--- config.mk ---
export PLATFORM = asap7
export DESIGN_NAME = core_frame_fetch
export DESIGN_NICKNAME = d
export VERILOG_FILES = /design/src/rtl/core_frame_fetch_pkg.sv /design/src/rtl/core_frame_fetch_slot_mux.sv /design/src/rtl/core_frame_fetch.sv
export SDC_FILE = /design/constraint.sdc
export NUM_CORES = 1
export LEC_CHECK = 0
export ABC_AREA = 1
export BUFFER_PORTS_ARGS = -buffer_cell BUFx2_ASAP7_75t_R
export CORE_MARGIN = 0.75
export CORE_UTILIZATION = 50
export CORNER = TC
export CTS_BUF_LIST = BUFx16f_ASAP7_75t_R
export DETAILED_ROUTE_END_ITERATION = 12
export HOLD_SLACK_MARGIN = 3.0
export PLACE_DENSITY = 0.88
export SLEW_MARGIN = 10
export SYNTH_ARGS = -nofsm -noshare
export SYNTH_HDL_FRONTEND = slang
export SYNTH_SLANG_ARGS = --single-unit
--- constraint.sdc ---
# times in ps, capacitances in fF
create_clock -name clk -period 304 [get_ports clk]
set_input_delay 15.2 -clock clk [delete_from_list [all_inputs] [get_ports clk]]
set_output_delay 15.2 -clock clk [all_outputs]
set_load 10 [all_outputs]
--- src/rtl/core_frame_fetch_pkg.sv ---
// Shared definitions for the per-core frame fetch stage.
package core_frame_fetch_pkg;

  localparam int DEF_INSN_WIDTH  = 16;
  localparam int DEF_FRAME_INSNS = 16;
  localparam int DEF_R0_WIDTH    = 16;
  localparam int NUM_CORES       = 4;

  // Top nibble of an instruction that ends the frame early.
  localparam logic [3:0] OPC_STOP = 4'hF;

  typedef enum logic [1:0] {
    S_IDLE,
    S_ISSUE,
    S_DRAIN
  } fetch_state_t;

endpackage

--- src/rtl/core_frame_fetch_slot_mux.sv ---
// Combinational selection of one instruction slot from the latched frame.
module frame_slot_mux
  #(
    parameter int INSN_WIDTH  = 16,
    parameter int FRAME_INSNS = 16
  ) (
    input  logic [FRAME_INSNS*INSN_WIDTH-1:0]  frame,
    input  logic [$clog2(FRAME_INSNS)-1:0]     sel,
    output logic [INSN_WIDTH-1:0]              slot
  );

  assign slot = frame[sel*INSN_WIDTH +: INSN_WIDTH];

endmodule

--- src/rtl/core_frame_fetch.sv ---
// Per-core frame fetch: latches a frame on start, issues it slot by slot
// over valid/ready, then waits for the core to drain before going idle.
module core_frame_fetch
  import core_frame_fetch_pkg::*;
  #(
    parameter int INSN_WIDTH  = DEF_INSN_WIDTH,
    parameter int FRAME_INSNS = DEF_FRAME_INSNS,
    parameter int R0_WIDTH    = DEF_R0_WIDTH
  ) (
    input  logic                               clk,
    input  logic                               reset,
    input  logic                               start,
    input  logic [FRAME_INSNS*INSN_WIDTH-1:0]  insn_data,
    input  logic                               init_r0_en,
    input  logic [R0_WIDTH-1:0]                init_r0,
    output logic                               ready,
    output logic [INSN_WIDTH-1:0]              insn,
    output logic [$clog2(FRAME_INSNS)-1:0]     insn_pc,
    output logic                               insn_valid,
    input  logic                               insn_ready,
    output logic                               r0_we,
    output logic [R0_WIDTH-1:0]                r0_wdata,
    input  logic                               core_idle,
    output logic                               frame_done
  );

  localparam int PC_W = $clog2(FRAME_INSNS);
  localparam logic [PC_W-1:0] PC_LAST = PC_W'(FRAME_INSNS - 1);

  fetch_state_t                      state;
  logic [FRAME_INSNS*INSN_WIDTH-1:0] frame;
  logic [PC_W-1:0]                   pc;
  logic                              is_stop;

  frame_slot_mux #(
    .INSN_WIDTH  (INSN_WIDTH),
    .FRAME_INSNS (FRAME_INSNS)
  ) u_mux (
    .frame (frame),
    .sel   (pc),
    .slot  (insn)
  );

  assign insn_pc = pc;
  assign is_stop = (insn[INSN_WIDTH-1 -: 4] == OPC_STOP);

  // Done is qualified by the drain state so it can fire the same cycle
  // core_idle rises; reset suppresses it so an abandoned frame never reports.
  assign frame_done = (state == S_DRAIN) && core_idle && !reset;

  // Fetch FSM with pc counter, frame register and R0 holding regs.
  always_ff @(posedge clk) begin
    if (reset) begin
      state      <= S_IDLE;
      frame      <= '0;
      pc         <= '0;
      ready      <= 1'b1;
      insn_valid <= 1'b0;
      r0_we      <= 1'b0;
      r0_wdata   <= '0;
    end else begin
      // R0 strobe lives for the first issue cycle only.
      r0_we <= 1'b0;
      case (state)
        S_IDLE: begin
          if (start) begin
            frame      <= insn_data;
            pc         <= '0;
            r0_we      <= init_r0_en;
            r0_wdata   <= init_r0;
            ready      <= 1'b0;
            insn_valid <= 1'b1;
            state      <= S_ISSUE;
          end
        end
        S_ISSUE: begin
          if (insn_valid && insn_ready) begin
            // Last slot or STOP: the accepted insn is the final one, pc stays.
            if (pc == PC_LAST || is_stop) begin
              insn_valid <= 1'b0;
              state      <= S_DRAIN;
            end else begin
              pc <= pc + 1'b1;
            end
          end
        end
        S_DRAIN: begin
          if (core_idle) begin
            ready <= 1'b1;
            state <= S_IDLE;
          end
        end
        default: begin
          state      <= S_IDLE;
          ready      <= 1'b1;
          insn_valid <= 1'b0;
        end
      endcase
    end
  end

endmodule

--- asap7_excerpts/config.mk ---
# Some lines of asap7/config.mk
# The design's config.mk overrides what is set with ?=.
export DONT_USE_CELLS          = *x1p*_ASAP7* *xp*_ASAP7*
export DONT_USE_CELLS          += SDF* ICG*
export MIN_ROUTING_LAYER       ?= M2
export MIN_CLK_ROUTING_LAYER   ?= M4
export MAX_ROUTING_LAYER       ?= M7
--- asap7_excerpts/tech.lef ---
# Some lines of asap7/lef/asap7_tech_1x_201209.lef
LAYER M2
  TYPE ROUTING ;
  DIRECTION HORIZONTAL ;
  WIDTH 0.018 ;
  PITCH 0.045 0.036 ;
END M2
LAYER M3
  TYPE ROUTING ;
  DIRECTION VERTICAL ;
  PITCH 0.036 ;
  WIDTH 0.018 ;
END M3
LAYER M4
  TYPE ROUTING ;
  DIRECTION HORIZONTAL ;
  PITCH 0.048 ;
  WIDTH 0.024 ;
END M4
LAYER M5
  TYPE ROUTING ;
  DIRECTION VERTICAL ;
  PITCH 0.048 ;
  WIDTH 0.024 ;
END M5
LAYER M6
  TYPE ROUTING ;
  DIRECTION HORIZONTAL ;
  PITCH 0.064 ;
  WIDTH 0.032 ;
END M6
LAYER M7
  TYPE ROUTING ;
  DIRECTION VERTICAL ;
  PITCH 0.064 ;
  WIDTH 0.032 ;
  TYPE ROUTING ;
  DIRECTION VERTICAL ;
END M7
# Some lines of asap7/lef/asap7sc7p5t_28_R_1x_220121a.lef
SITE asap7sc7p5t
  CLASS CORE ;
  SIZE 0.054 BY 0.270 ;
END asap7sc7p5t
--- asap7_excerpts/setRC.tcl ---
# Some lines of asap7/setRC.tcl
# kohm/um and fF/um, for estimates until the routed wires are extracted.
set_layer_rc -layer M2 -resistance 4.62311E-02 -capacitance 1.84542E-01
set_layer_rc -layer M3 -resistance 3.63251E-02 -capacitance 1.53955E-01
set_layer_rc -layer M4 -resistance 2.03083E-02 -capacitance 1.89434E-01
set_layer_rc -layer M5 -resistance 1.93005E-02 -capacitance 1.71593E-01
set_layer_rc -layer M6 -resistance 1.18619E-02 -capacitance 1.76146E-01
set_layer_rc -layer M7 -resistance 1.25311E-02 -capacitance 1.47030E-01
set_wire_rc -signal -resistance 3.23151E-02 -capacitance 1.73323E-01
set_wire_rc -clock -resistance 5.13971E-02 -capacitance 1.44549E-01
--- asap7_excerpts/cells.lib ---
/* An excerpt, not the whole library; the values are those that the flow read. Cells: for some kinds
   of gate, the type with the most instances after synthesis of the first run. It also covers part
   of the worst setup path after layout of the first run. Some of that path's arcs have their delay
   table, in full. Of an arc's conditions, only those that set its delay on the path are kept.
   Further tables are examples, with their first few index points only. All files have the units and
   conditions of the first. Everything else is left out. */
/* asap7/lib/NLDM/asap7sc7p5t_AO_RVT_TT_nldm_211120.lib.gz */
library (asap7sc7p5t_AO_RVT_TT_nldm_211120) {
  delay_model : table_lookup;
  capacitive_load_unit (1,ff);
  leakage_power_unit : "1pW";
  time_unit : "1ps";
  voltage_unit : "1V";
  nom_temperature : 25;
  nom_voltage : 0.7;
  operating_conditions (PVT_0P7V_25C) {
    process : 1;
    temperature : 25;
    voltage : 0.7;
  }
  lu_table_template (delay_template_7x7_x1) {
    variable_1 : input_net_transition;
    variable_2 : total_output_net_capacitance;
  }
  cell (AO21x1_ASAP7_75t_R) {
    area : 0.08748;
    pin (Y) {
      direction : output;
      function : "(A1 * A2) + (B)";
      timing () {
        related_pin : "B";
        timing_sense : positive_unate;
        timing_type : combinational;
        when : "(!A1 * A2)";
        cell_fall (delay_template_7x7_x1) {
          index_1 ("5, 10, 20, 40, 80, 160, 320");
          index_2 ("0.72, 1.44, 2.88, 5.76, 11.52, 23.04, 46.08");
          values ( \
            "20.81, 23.8612, 29.1279, 38.7999, 57.5879, 94.9455, 169.559", \
            "22.0584, 25.1099, 30.3734, 40.0511, 58.8442, 96.2096, 170.819", \
            "24.6174, 27.6486, 32.9208, 42.6057, 61.4042, 98.7667, 173.379", \
            "28.9417, 32.0751, 37.433, 47.1668, 65.987, 103.329, 177.942", \
            "35.149, 38.4277, 43.9538, 53.8348, 72.8262, 110.203, 184.794", \
            "44.1108, 47.6239, 53.3742, 63.4855, 82.4563, 120.003, 194.66", \
            "57.3373, 61.3034, 67.5283, 77.9373, 96.9572, 134.506, 209.271" \
          );
        }
      }
    }
    pin (A1) {
      direction : input;
      capacitance : 0.556025;
      rise_capacitance : 0.556025;
      fall_capacitance : 0.547479;
    }
    pin (A2) {
      direction : input;
      capacitance : 0.57002;
      rise_capacitance : 0.57002;
      fall_capacitance : 0.56961;
    }
    pin (B) {
      direction : input;
      capacitance : 0.570737;
      rise_capacitance : 0.56451;
      fall_capacitance : 0.570737;
    }
  }
}
/* asap7/lib/NLDM/asap7sc7p5t_OA_RVT_TT_nldm_211120.lib.gz */
library (asap7sc7p5t_OA_RVT_TT_nldm_211120) {
  cell (OA21x2_ASAP7_75t_R) {
    area : 0.10206;
    leakage_power () {
      value : 177.822;
    }
    pin (Y) {
      direction : output;
      function : "(A1 * B) + (A2 * B)";
    }
    pin (A1) {
      direction : input;
      capacitance : 0.554684;
      rise_capacitance : 0.547145;
      fall_capacitance : 0.554684;
    }
    pin (A2) {
      direction : input;
      capacitance : 0.584891;
      rise_capacitance : 0.583924;
      fall_capacitance : 0.584891;
    }
    pin (B) {
      direction : input;
      capacitance : 0.572654;
      rise_capacitance : 0.572654;
      fall_capacitance : 0.565111;
    }
  }
}
/* asap7/lib/NLDM/asap7sc7p5t_SEQ_RVT_TT_nldm_220123.lib */
library (asap7sc7p5t_SEQ_RVT_TT_nldm_220123) {
  power_lut_template (passive_power_template_7x1) {
    variable_1 : input_transition_time;
  }
  cell (DFFHQNx1_ASAP7_75t_R) {
    area : 0.2916;
    leakage_power () {
      value : 229.737;
    }
    pin (QN) {
      direction : output;
      function : "IQN";
    }
    pin (CLK) {
      direction : input;
      capacitance : 0.474736;
      rise_capacitance : 0.474467;
      fall_capacitance : 0.474736;
      internal_power () {
        when : "(!D * !QN)";
        fall_power (passive_power_template_7x1) {
          index_1 ("5, 10, 20");
          values ( \
            "0.573837, 0.570405, 0.564506" \
          );
        }
      }
    }
    pin (D) {
      direction : input;
      capacitance : 0.558822;
      rise_capacitance : 0.558822;
      fall_capacitance : 0.555706;
    }
    ff (IQN,IQNN) {
      clocked_on : "CLK";
      next_state : "!D";
    }
  }
}
/* asap7/lib/NLDM/asap7sc7p5t_SIMPLE_RVT_TT_nldm_211120.lib.gz */
library (asap7sc7p5t_SIMPLE_RVT_TT_nldm_211120) {
  lu_table_template (delay_template_7x7_x1) {
    variable_1 : input_net_transition;
    variable_2 : total_output_net_capacitance;
  }
  cell (NAND2x1_ASAP7_75t_R) {
    area : 0.08748;
    leakage_power () {
      value : 91.2355;
    }
    pin (Y) {
      direction : output;
      function : "(!A) + (!B)";
    }
    pin (A) {
      direction : input;
      capacitance : 0.990183;
      rise_capacitance : 0.990183;
      fall_capacitance : 0.953971;
    }
    pin (B) {
      direction : input;
      capacitance : 0.990331;
      rise_capacitance : 0.988843;
      fall_capacitance : 0.990331;
    }
  }
  cell (NOR2x2_ASAP7_75t_R) {
    area : 0.1458;
    pin (Y) {
      direction : output;
      function : "(!A * !B)";
      timing () {
        related_pin : "B";
        timing_sense : negative_unate;
        timing_type : combinational;
        cell_rise (delay_template_7x7_x1) {
          index_1 ("5, 10, 20, 40, 80, 160, 320");
          index_2 ("1.44, 2.88, 5.76, 11.52, 23.04, 46.08, 92.16");
          values ( \
            "8.34589, 11.2507, 17.0118, 28.2723, 50.7796, 95.738, 185.601", \
            "9.89096, 12.8734, 18.6496, 29.9308, 52.5435, 97.4514, 187.264", \
            "12.4282, 16.01, 21.7877, 33.1574, 55.6265, 100.49, 190.381", \
            "15.8227, 20.4957, 27.949, 39.6375, 62.1807, 107.256, 196.874", \
            "20.1114, 26.5314, 36.6688, 52.0416, 75.9927, 120.925, 210.315", \
            "25.5267, 34.1195, 47.5992, 68.4126, 100.217, 147.987, 238.288", \
            "32.1251, 43.3743, 61.5303, 89.5269, 132.023, 196.224, 293.337" \
          );
        }
      }
    }
    pin (A) {
      direction : input;
      capacitance : 1.93079;
      rise_capacitance : 1.86264;
      fall_capacitance : 1.93079;
    }
    pin (B) {
      direction : input;
      capacitance : 2.05083;
      rise_capacitance : 2.05083;
      fall_capacitance : 2.04352;
    }
  }
}
Cells and area after synthesis of the first run, for the excerpt's cell types.
Cells by type: DFFHQNx1 (number 281, total area 81.940 um^2); OA21x2 (number 251, total area 25.617 um^2); NAND2x1 (number 241, total area 21.083 um^2); AO21x1 (number 115, total area 10.060 um^2); NOR2x2 (number 2, total area 0.292 um^2); other types (22) (number 657, total area 60.317 um^2); total (number 1547, total area 199.309 um^2).

Slew, load and delay along the final worst setup path of the first run. With extracted wires. A load is pins plus wire; the timer also models wire resistance, so a delay can differ from the table's value at that load.

Path type: flip-flop to output port. Clock arrival at the launching flip-flop: 70.8 ps.

Arc by arc: DFFHQNx3 (pins CLK to QN, edge in and out rise to rise, wire delay to the input 0.0 ps, input transition 19.7 ps, load 3.21 fF, cell delay 70.3 ps, arrival at the output 141.1 ps); BUFx12f (pins A to Y, edge in and out rise to rise, wire delay to the input 0.3 ps, input transition 29.5 ps, load 14.27 fF, cell delay 25.4 ps, arrival at the output 166.8 ps); INVx8 (pins A to Y, edge in and out rise to fall, wire delay to the input 1.8 ps, input transition 18.4 ps, load 7.79 fF, cell delay 10.5 ps, arrival at the output 179.0 ps); NOR2x2 (pins B to Y, edge in and out fall to rise, wire delay to the input 0.4 ps, input transition 12.3 ps, load 11.19 fF, cell delay 29.0 ps, arrival at the output 208.4 ps); BUFx6f (pins A to Y, edge in and out rise to rise, wire delay to the input 2.6 ps, input transition 56.1 ps, load 8.48 fF, cell delay 31.6 ps, arrival at the output 242.6 ps); NAND2x1 (pins A to Y, edge in and out rise to fall, wire delay to the input 1.1 ps, input transition 18.9 ps, load 1.21 fF, cell delay 12.1 ps, arrival at the output 255.7 ps); OA211x2 (pins B to Y, edge in and out fall to fall, wire delay to the input 0.2 ps, input transition 14.0 ps, load 1.03 fF, cell delay 37.0 ps, arrival at the output 292.8 ps); AO21x1 (pins A1 to Y, edge in and out fall to fall, wire delay to the input 0.2 ps, input transition 13.9 ps, load 0.67 fF, cell delay 22.2 ps, arrival at the output 315.2 ps); AO21x1 (pins B to Y, edge in and out fall to fall, wire delay to the input 0.1 ps, input transition 9.9 ps, load 2.06 fF, cell delay 27.2 ps, arrival at the output 342.5 ps); OAI21x1 (pins B to Y, edge in and out fall to rise, wire delay to the input 0.4 ps, input transition 20.6 ps, load 1.85 fF, cell delay 13.3 ps, arrival at the output 356.2 ps); BUFx6f (pins A to Y, edge in and out rise to rise, wire delay to the input 0.3 ps, input transition 31.6 ps, load 10.15 fF, cell delay 27.8 ps, arrival at the output 384.4 ps).

Arrival time: 385.3 ps. Required time: 288.8 ps. Path slack: -96.5 ps.

==> out/results.txt, run 1 <==
status -> finished, violations left
failing checks -> setup timing
reg2reg end -> insn_pc[2]
Post-Route WL -> 6872 um
Worst-Margin Slew -> 128.8 ps
max incr delay on CP -> 70 ps
CP arrival -> 385 ps
worst-path cell chain -> BUFx12f -> INVx8 -> NOR2x2 -> BUFx6f -> NAND2x1 -> OA211x2 -> AO21x1 -> AO21x1 -> OAI21x1 -> BUFx6f
P_leak -> 272.9 nW
Num CTS Buffers -> 17
Post-Place Cells -> 1956
Non-Filler Instances -> 2689
DRT antenna net count -> 0
routability cong. -> 0.6091
Yosys top cell by area -> DFFHQNx1
Area growth, synth to finish -> 45.06%
max_slew headroom -> 0.5974
Max Cap Viol -> 0
post-route setup slack -> -96.54 ps
Vias/cell -> 7.377
Worst Setup Path Type -> flip-flop to output port
post-DP HPWL -> 3999 um
Worst Hold Endpoint -> frame[181]
Max Slew Vio Count -> 0
NumNets Final -> 2811
Initial Utilization -> 0.5075
Crit-path slowest cell -> DFFHQNx3
Post-Synthesis Cells -> 1547
vias -> 19840
Clk pin slew, worst setup/hold paths -> 20 ps
Core Region -> 392.7 um2
Hold Slack -> 6.083 ps
Fin Clk Skew -> 7.002 ps
Yosys reg bits -> 281
DIE WIDTH -> 21.47 um
R2R setup slack -> -72 ps
gr usage total -> 0.1571
Worst-Skew Late Latency -> 74 ps
die area -> 460.7 um2
power consumption -> 3.044 mW
vias in the first global route -> 17110
area of the mapped netlist -> 199.3 um2
Max Clk Rate -> 2497 MHz
Remaining DRCs -> 0
RSZ-0062 raised after global routing -> true
first-pass iteration count of the detailed router -> 6
Syn Nets -> 1825
top cells by area, synth -> DFFHQNx1 41%, OA21x2 13%, NAND2x1 11%
Final TNS setup -> -1848 ps
largest net degree at the start of global routing -> 80
CTS tree -> done
Synth top area share -> 0.4111
commonest non-fill, non-tap cell in the layout -> BUFx2
sequential fraction of the synthesis area -> 0.4111
WHS Path Cells -> 4
first-pass GRT wire length -> 9178 um
crit start category -> flip-flop
highest net fanout along the worst path -> 7
synth warn -> 1
Reg2Reg Depth -> 16
share of cells above drive strength 1 -> 0.6300
commonest non-fill, non-tap cells in the layout -> 968 x BUFx2, 280 x DFFHQNx1, 251 x OA21x2
H-Tree Depth -> 1
port buffer count -> 317
Die Ht -> 21.47 um
post-route clock period utilization -> 1.318
critical path required time -> 289 ps
Initial DRC Count -> 541
Final Util -> 0.7362
worst vdd ir -> 5.741 mV
Cell variety after synth -> 27
syn avg cell area -> 0.1288 um2
Max Buffers Root-to-Sink -> 3
CP Capture Type -> output port
Setup-failing EPs final -> 23
PwrDens -> 10530 nW/um2
worst r2r src -> insn_pc[0]
drt wl/cell -> 2.556 um
CTS root buffer -> BUFx16f
Worst Hold Class -> input port to flip-flop
Final Hold Viols -> 0
Sink Count -> 281
min Tclk post-route -> 400.5 ps
# IOs -> 318
Min-Delay Startpoint -> insn_data[181]
ANT cells -> 0
Row Count -> 73
grt ovf -> 0
==> metrics by stage <==
stage                     instance area, um2  setup WS (ps)
final                                  289.1         -96.54
after CTS                              268.9         -89.77
after floorplan                        199.9         -40.75
after global routing                   289.1         -103.5
after detailed placement               225.7         -43.63
after global placement                 225.7         -40.54
==> sequential cells by signal, summed over array words and instances (netlist names) <==
name	count
frame	256
ready	1
r0_we	1
state	2
r0_wdata	16
insn_pc	4
insn_valid	1
==> how the worst max path moves through the flow <==
stage / start / endpoint / slack (ps) / depth (start not counted)
floorplan: insn_pc[0] / insn_pc[3] / -41 / 12
global placement: insn_pc[0] / insn_pc[3] / -41 / 12
detailed placement: insn_pc[0] / insn_pc[2] / -44 / 12
CTS: insn_pc[0] / insn[8] / -90 / 10
global route: insn_pc[0] / insn[5] / -104 / 10
finish: insn_pc[0] / insn[5] / -97 / 10
==> power breakdown <==
| group | switching, mW | internal [mW] |
|---|---|---|
| registers | 0.0610 | 1.21 |
| logic | 0.443 | 0.481 |
| clock network | 0.422 | 0.427 |
==> synth_stat cells <==
cell	count
OA211x2	176
NAND3x1	1
INVx2	1
OAI21x1	46
OA21x2	251
NAND2x1	241
NOR2x2	2
OAI22x1	1
NOR2x1	60
AO21x1	115
BUFx6f	3
BUFx3	7
DFFHQNx1	281
BUFx4f	3
NOR3x1	2
AO221x1	6
BUFx12f	3
AND2x2	5
AND4x1	1
AO32x1	11
INVx1	144
OR3x1	3
INVx4	1
BUFx2	123
AND3x1	5
AOI221x1	13
AOI21x1	42
==> critical path: cells and delay by family, from the launching register on <==
kind            cells  cell delay [ps]
flops               1               70
buf+inv             4               95
compound gates      4              100
simple gates        2               41
==> cells by family (layout without fill, tap and decap cells) <==
family | after synthesis | in the layout | synth area share
DFF | 281 | 281 | 0.4111
AOI/OAI and AO/OA | 661 | 661 | 0.3584
and+or+nand+nor | 320 | 320 | 0.1422
buffers and inverters | 285 | 1281 | 0.08830
==> final cells by class <==
cell class | count | area [um2]
fillers | 1527 | 103.6
multi-input cells | 981 | 101.1
repair buffers | 1106 | 88.25
flip-flops and latches | 281 | 81.97
inverters | 146 | 6.692
clock buffers | 18 | 5.774
well taps | 146 | 4.257
clock inverters | 11 | 1.108
==> repair_timing <==
| action | in CTS | in global routing |
|---|---|---|
| hold endpoints to repair | 277 | 131 |
| gates cloned | 9 | 1 |
| resized for setup | 102 | 10 |
| setup buffers | 18 | 14 |
| pin swaps | 38 | 23 |
| setup endpoints to repair | 23 | 40 |
| hold buffers | 404 | 263 |
==> layer usage <==
layer | wire length, um | GRT usage | part of all wire
M2 | 2157 | 0.3487 | 0.31
M3 | 3452 | 0.3237 | 0.50
M4 | 895 | 0.05044 | 0.13
M5 | 361 | 0.04199 | 0.053
M6 | 1 | 0 | 0.00015
M7 | 3 | 0 | 0.00044
Power figures use the tool's default switching activity.
==> run 2, diff against run 1 <==
--- a/config.mk
+++ b/config.mk
@@ -7,6 +7,7 @@
 export LEC_CHECK = 0
 export ABC_AREA = 1
 export BUFFER_PORTS_ARGS = -buffer_cell BUFx2_ASAP7_75t_R
+export CORE_ASPECT_RATIO = 0.9
 export CORE_MARGIN = 0.75
 export CORE_UTILIZATION = 50
 export CORNER = TC
@@ -14,6 +15,7 @@
 export DETAILED_ROUTE_END_ITERATION = 12
 export HOLD_SLACK_MARGIN = 3.0
 export PLACE_DENSITY = 0.88
+export REMOVE_ABC_BUFFERS = 1
 export SLEW_MARGIN = 10
 export SYNTH_ARGS = -nofsm -noshare
 export SYNTH_HDL_FRONTEND = slang
==> run 2 against run 1 <==
Via count grew 1.8%. Sequential power is essentially flat. Register-to-register slack about the same. Die area about the same. Largest power group unchanged. Worst hold slack improved by 1.2 ps. The flow still finishes with violations (setup timing). Total power down 0.86%. Critical path depth down 1.
==> out/results.txt, run 2 (synthesized netlist as in run 1, its figures left out) <==
Max Clk Rate -> 2540 MHz
post-DP HPWL -> 3386 um
WL M2 -> 2008 um
Hold Slack -> 7.246 ps
H-Tree Depth -> 1
Num CTS Buffers -> 16
Placed Area -> 226.9 um2
Worst Setup Path Type -> flip-flop to output port
largest net degree at the start of global routing -> 81
vias in the first global route -> 17480
Post-Route WL -> 6936 um
Max Buffers Root-to-Sink -> 3
post-route setup slack -> -89.75 ps
failing checks -> setup timing
Min-Delay Startpoint -> insn_data[78]
RSZ-0062 raised after global routing -> true
Clk pin slew, worst setup/hold paths -> 18 ps
critical path required time -> 289 ps
routability cong. -> 0.5753
commonest non-fill, non-tap cells in the layout -> 974 x BUFx2, 279 x DFFHQNx1, 251 x OA21x2
vias -> 20200
# IOs -> 318
Largest register FFs -> 256
min Tclk post-route -> 393.7 ps
worst r2r src -> insn_pc[0]
Worst Hold Class -> input port to flip-flop
drt wl/cell -> 2.567 um
max_slew headroom -> 0.2725
worst vdd ir -> 5.638 mV
Worst-Margin Slew -> 232.8 ps
first-pass iteration count of the detailed router -> 4
Final Hold Viols -> 0
Vias/cell -> 7.474
Max Slew Vio Count -> 0
DRT antenna net count -> 0
dpl ws -> -36.74 ps
Initial Utilization -> 0.5093
Sink Count -> 281
routed wl M4 -> 914 um
ANT cells -> 0
grt ovf -> 0
gr usage total -> 0.1493
Fill cells -> 1288
Fin Clk Skew -> 5.752 ps
CP arrival -> 379 ps
Worst-Skew Late Latency -> 73 ps
status -> finished, violations left
highest net fanout along the worst path -> 8
NumNets Final -> 2833
port buffer count -> 317
Final TNS setup -> -2587 ps
Core Region -> 391.3 um2
Die Ht -> 20.44 um
Non-Filler Instances -> 2702
DIE WIDTH -> 22.55 um
Final Util -> 0.7445
Max Cap Viol -> 0
Area growth, synth to finish -> 46.18%
Initial DRC Count -> 511
Row Count -> 69
PwrDens -> 10360 nW/um2
commonest non-fill, non-tap cell in the layout -> BUFx2
Biggest register -> frame
P_leak -> 279.7 nW
final instance area -> 291.4 um2
power consumption -> 3.018 mW
CTS root buffer -> BUFx16f
first-pass GRT wire length -> 8902 um
crit start category -> flip-flop
Setup-failing EPs final -> 67
share of cells above drive strength 1 -> 0.6279
post-route clock period utilization -> 1.295
CP Capture Type -> output port
crit path from -> insn_pc[0]
die area -> 460.8 um2
Remaining DRCs -> 0
Post-Place Cells -> 1960
CTS tree -> done
wire length on M3 -> 3676 um
-- run 2: cell types whose count changed in the layout (fill, tap and decap cells not counted), moves of 2 or more --
| cell | delta |
|---|---|
| NAND2x2 | -7 |
| BUFx2 | +6 |
| BUFx10 | +2 |
| AO32x2 | -4 |
| NOR2x2 | -2 |
| AO32x1 | +4 |
| NAND2x1 | +7 |
| BUFx12f | +9 |
| NOR2x1 | +2 |
| BUFx6f | +9 |
| BUFx16f | -2 |
-- run 2: what timing repair did --
action                                 4_1_cts  5_1_grt
gates cloned                                 6        0
hold buffers                               405      269
pin swaps                                   40       27
gates resized for setup                    109       14
setup endpoints to repair                   24       74
endpoints found under the hold margin      277      136
setup buffers                               26        9
-- run 2: area by class of cell --
class	count	area (um2)	share of cell area
tap	138	4.024	0.01381
inverter	146	6.736	0.02312
timing repair buffer	1129	91.72	0.3148
multi-input combinational	981	100.6	0.3452
clock inverter	9	0.5249	0.001802
sequential	281	81.98	0.2814
clock buffer	18	5.774	0.01982
-- run 2: final timing paths --
path | endpoint | slack, ps | depth (start not counted)
worst min-delay path | frame[78] | 7 | 4
worst max register to register | insn_pc[3] | -70 | 14
worst min register to register | ready | 68 | 2
worst max-delay path | insn[10] | -90 | 9
-- run 2: worst max-delay path, stage by stage (launching register included) --
cell and delay [ps]:
DFFHQNx3 73, BUFx6f 29, BUFx12f 21, BUFx12f 19, AO21x1 22, AO21x1 24
OA211x2 39, NAND2x1 14, AO32x1 34, BUFx6f 26
-- run 2: power by group --
group,leakage (nW),switching [mW],internal [mW]
Sequential,63.8,0.0579,1.21
Combinational,206,0.444,0.487
Clock,9.67,0.403,0.417
Total,280,0.905,2.11
-- run 2: routing by layer --
layer  vias up  track usage  share of wire
M7           -            0              0
M6           0            0              0
M5           0      0.03529          0.048
M4         373      0.03690           0.13
M3        2072       0.3226           0.53
M2       10460       0.3279           0.29
M1        7290            -              -
==> run 3, diff against run 2 <==
--- a/config.mk
+++ b/config.mk
@@ -14,7 +14,7 @@
 export CTS_BUF_LIST = BUFx16f_ASAP7_75t_R
 export DETAILED_ROUTE_END_ITERATION = 12
 export HOLD_SLACK_MARGIN = 3.0
-export PLACE_DENSITY = 0.88
+export PLACE_DENSITY = 0.85
 export REMOVE_ABC_BUFFERS = 1
 export SLEW_MARGIN = 10
 export SYNTH_ARGS = -nofsm -noshare
==> constraint.sdc (replaced) <==
# times in ps, capacitances in fF
create_clock -name clk -period 470 [get_ports clk]
set_input_delay 23.5 -clock clk [delete_from_list [all_inputs] [get_ports clk]]
set_output_delay 23.5 -clock clk [all_outputs]
set_load 10 [all_outputs]
==> run 3 against run 2 <==
The flow now finishes without violations. Worst hold slack worse by 4.9 ps. Count of clock-buffer cells in the layout up 1. Flip-flop and latch count stayed put. Design area decreased by 9.2%. Die area stayed put. Cell count is 9.2% lower. Wire length down 15%. Combinational power fell by 45%. Clock skew increased by 0.061 ps. Highest routed layer is now M6.
==> out/results.txt, run 3 (synthesized netlist as in run 1, its figures left out) <==
CTS root buffer -> BUFx16f
worst vdd ir -> 3.998 mV
crit start category -> flip-flop
Core Region -> 391.3 um2
Fill cells -> 1477
ANT cells -> 0
Max Slew Vio Count -> 0
drt wl/cell -> 2.405 um
Max Buffers Root-to-Sink -> 3
max_slew headroom -> 0.2614
H-Tree Depth -> 1
commonest non-fill, non-tap cells in the layout -> 849 x BUFx2, 279 x DFFHQNx1, 251 x OA21x2
Remaining DRCs -> 0
largest net degree at the start of global routing -> 125
first-pass iteration count of the detailed router -> 4
P_leak -> 230.0 nW
final instance area -> 264.5 um2
post-DP HPWL -> 3144 um
share of cells above drive strength 1 -> 0.5816
routability cong. -> 0.5736
port buffer count -> 317
Initial Utilization -> 0.5093
gr usage total -> 0.1374
Die Ht -> 20.44 um
CP Capture Type -> output port
Initial DRC Count -> 435
Worst-Skew Late Latency -> 70 ps
first-pass GRT wire length -> 8274 um
Vias/cell -> 7.467
DIE WIDTH -> 22.55 um
post-route clock period utilization -> 0.9711
Sink Count -> 281
Worst Hold Class -> input port to flip-flop
Row Count -> 69
Fin Clk Skew -> 5.814 ps
Max Clk Rate -> 2191 MHz
status -> complete, no violations
Worst Setup Path Type -> flip-flop to output port
Biggest register -> frame
power consumption -> 1.876 mW
DRT antenna net count -> 0
die area -> 460.8 um2
critical path required time -> 447 ps
Final Hold Viols -> 0
PwrDens -> 7094 nW/um2
RSZ-0062 raised after global routing -> false
Worst-Margin Slew -> 236.3 ps
min Tclk post-route -> 456.4 ps
Setup-failing EPs final -> 0
Clk pin slew, worst setup/hold paths -> 20 ps
highest net fanout along the worst path -> 42
NumNets Final -> 2584
commonest non-fill, non-tap cell in the layout -> BUFx2
Largest register FFs -> 256
Max Cap Viol -> 0
CP arrival -> 433 ps
grt ovf -> 0
vias -> 18320
Placed Area -> 219.0 um2
# IOs -> 318
Post-Route WL -> 5901 um
CTS tree -> done
Num CTS Buffers -> 16
Area growth, synth to finish -> 32.71%
Final Util -> 0.6759
vias in the first global route -> 16340
run 3: cell types whose count changed in the layout (fill, tap and decap cells not counted), sizes merged:
cell  delta
BUF    -248
run 3: layer usage:
layer / vias to the layer above / GRT usage / wire, um
M1: 6793 / - / -
M2: 9596 / 0.3094 / 1860
M3: 1654 / 0.2900 / 3044
M4: 278 / 0.03227 / 723
M5: 2 / 0.03467 / 270
M6: 0 / 0 / 1
M7: - / 0 / 0
run 3: power breakdown:
part           internal (mW)  switching (mW)
logic                  0.257           0.258
registers              0.782          0.0356
clock network          0.285           0.259
total                   1.32           0.552
run 3: worst paths after layout:
path                       from   endpoint  slack [ps]  depth (start not counted)
setup / recovery     insn_pc[0]    insn[8]          14                          8
hold reg to reg           ready      ready          69                          2
hold / removal    insn_data[16]  frame[16]           2                          3
setup reg to reg     insn_pc[0]   state[1]          78                         13
run 3: stage by stage:
step	hold WS [ps]	instances	TNS, ps	setup WS [ps]
after CTS	-17.73	2308	0	12.71
after global placement	44.50	1894	0	90.36
after global routing	1.369	2454	0	0.2806
after floorplan	18.21	1408	-461322	-1690
final	2.365	2454	0	13.60
after detailed placement	44.43	1894	0	84.63
run 3: what timing repair did:
action / 4_1_cts / 5_1_grt
resized for setup: 0 / 1
hold buffers: 386 / 146
endpoints found under the hold margin: 277 / 83
setup buffers: 0 / 0
setup endpoints to repair: 0 / 2
run 3: layout make-up:
type                            count  area [um2]  area share
Multi-Input combinational cell    981       99.77      0.3772
Sequential cell                   281       81.98      0.3100
Timing Repair Buffer              880       65.48      0.2476
Inverter                          146       6.576     0.02486
Clock buffer                       19       6.094     0.02304
Tap cell                          138       4.024     0.01521
Clock inverter                      9      0.5686    0.002150
run 3: critical path: stages, from the launching register on:
cell,delay [ps]
DFFHQNx3,77
INVx4,14
BUFx3,45
AO21x1,45
OA211x2,35
AO21x1,22
AO21x1,32
OAI21x1,12
BUFx2,42
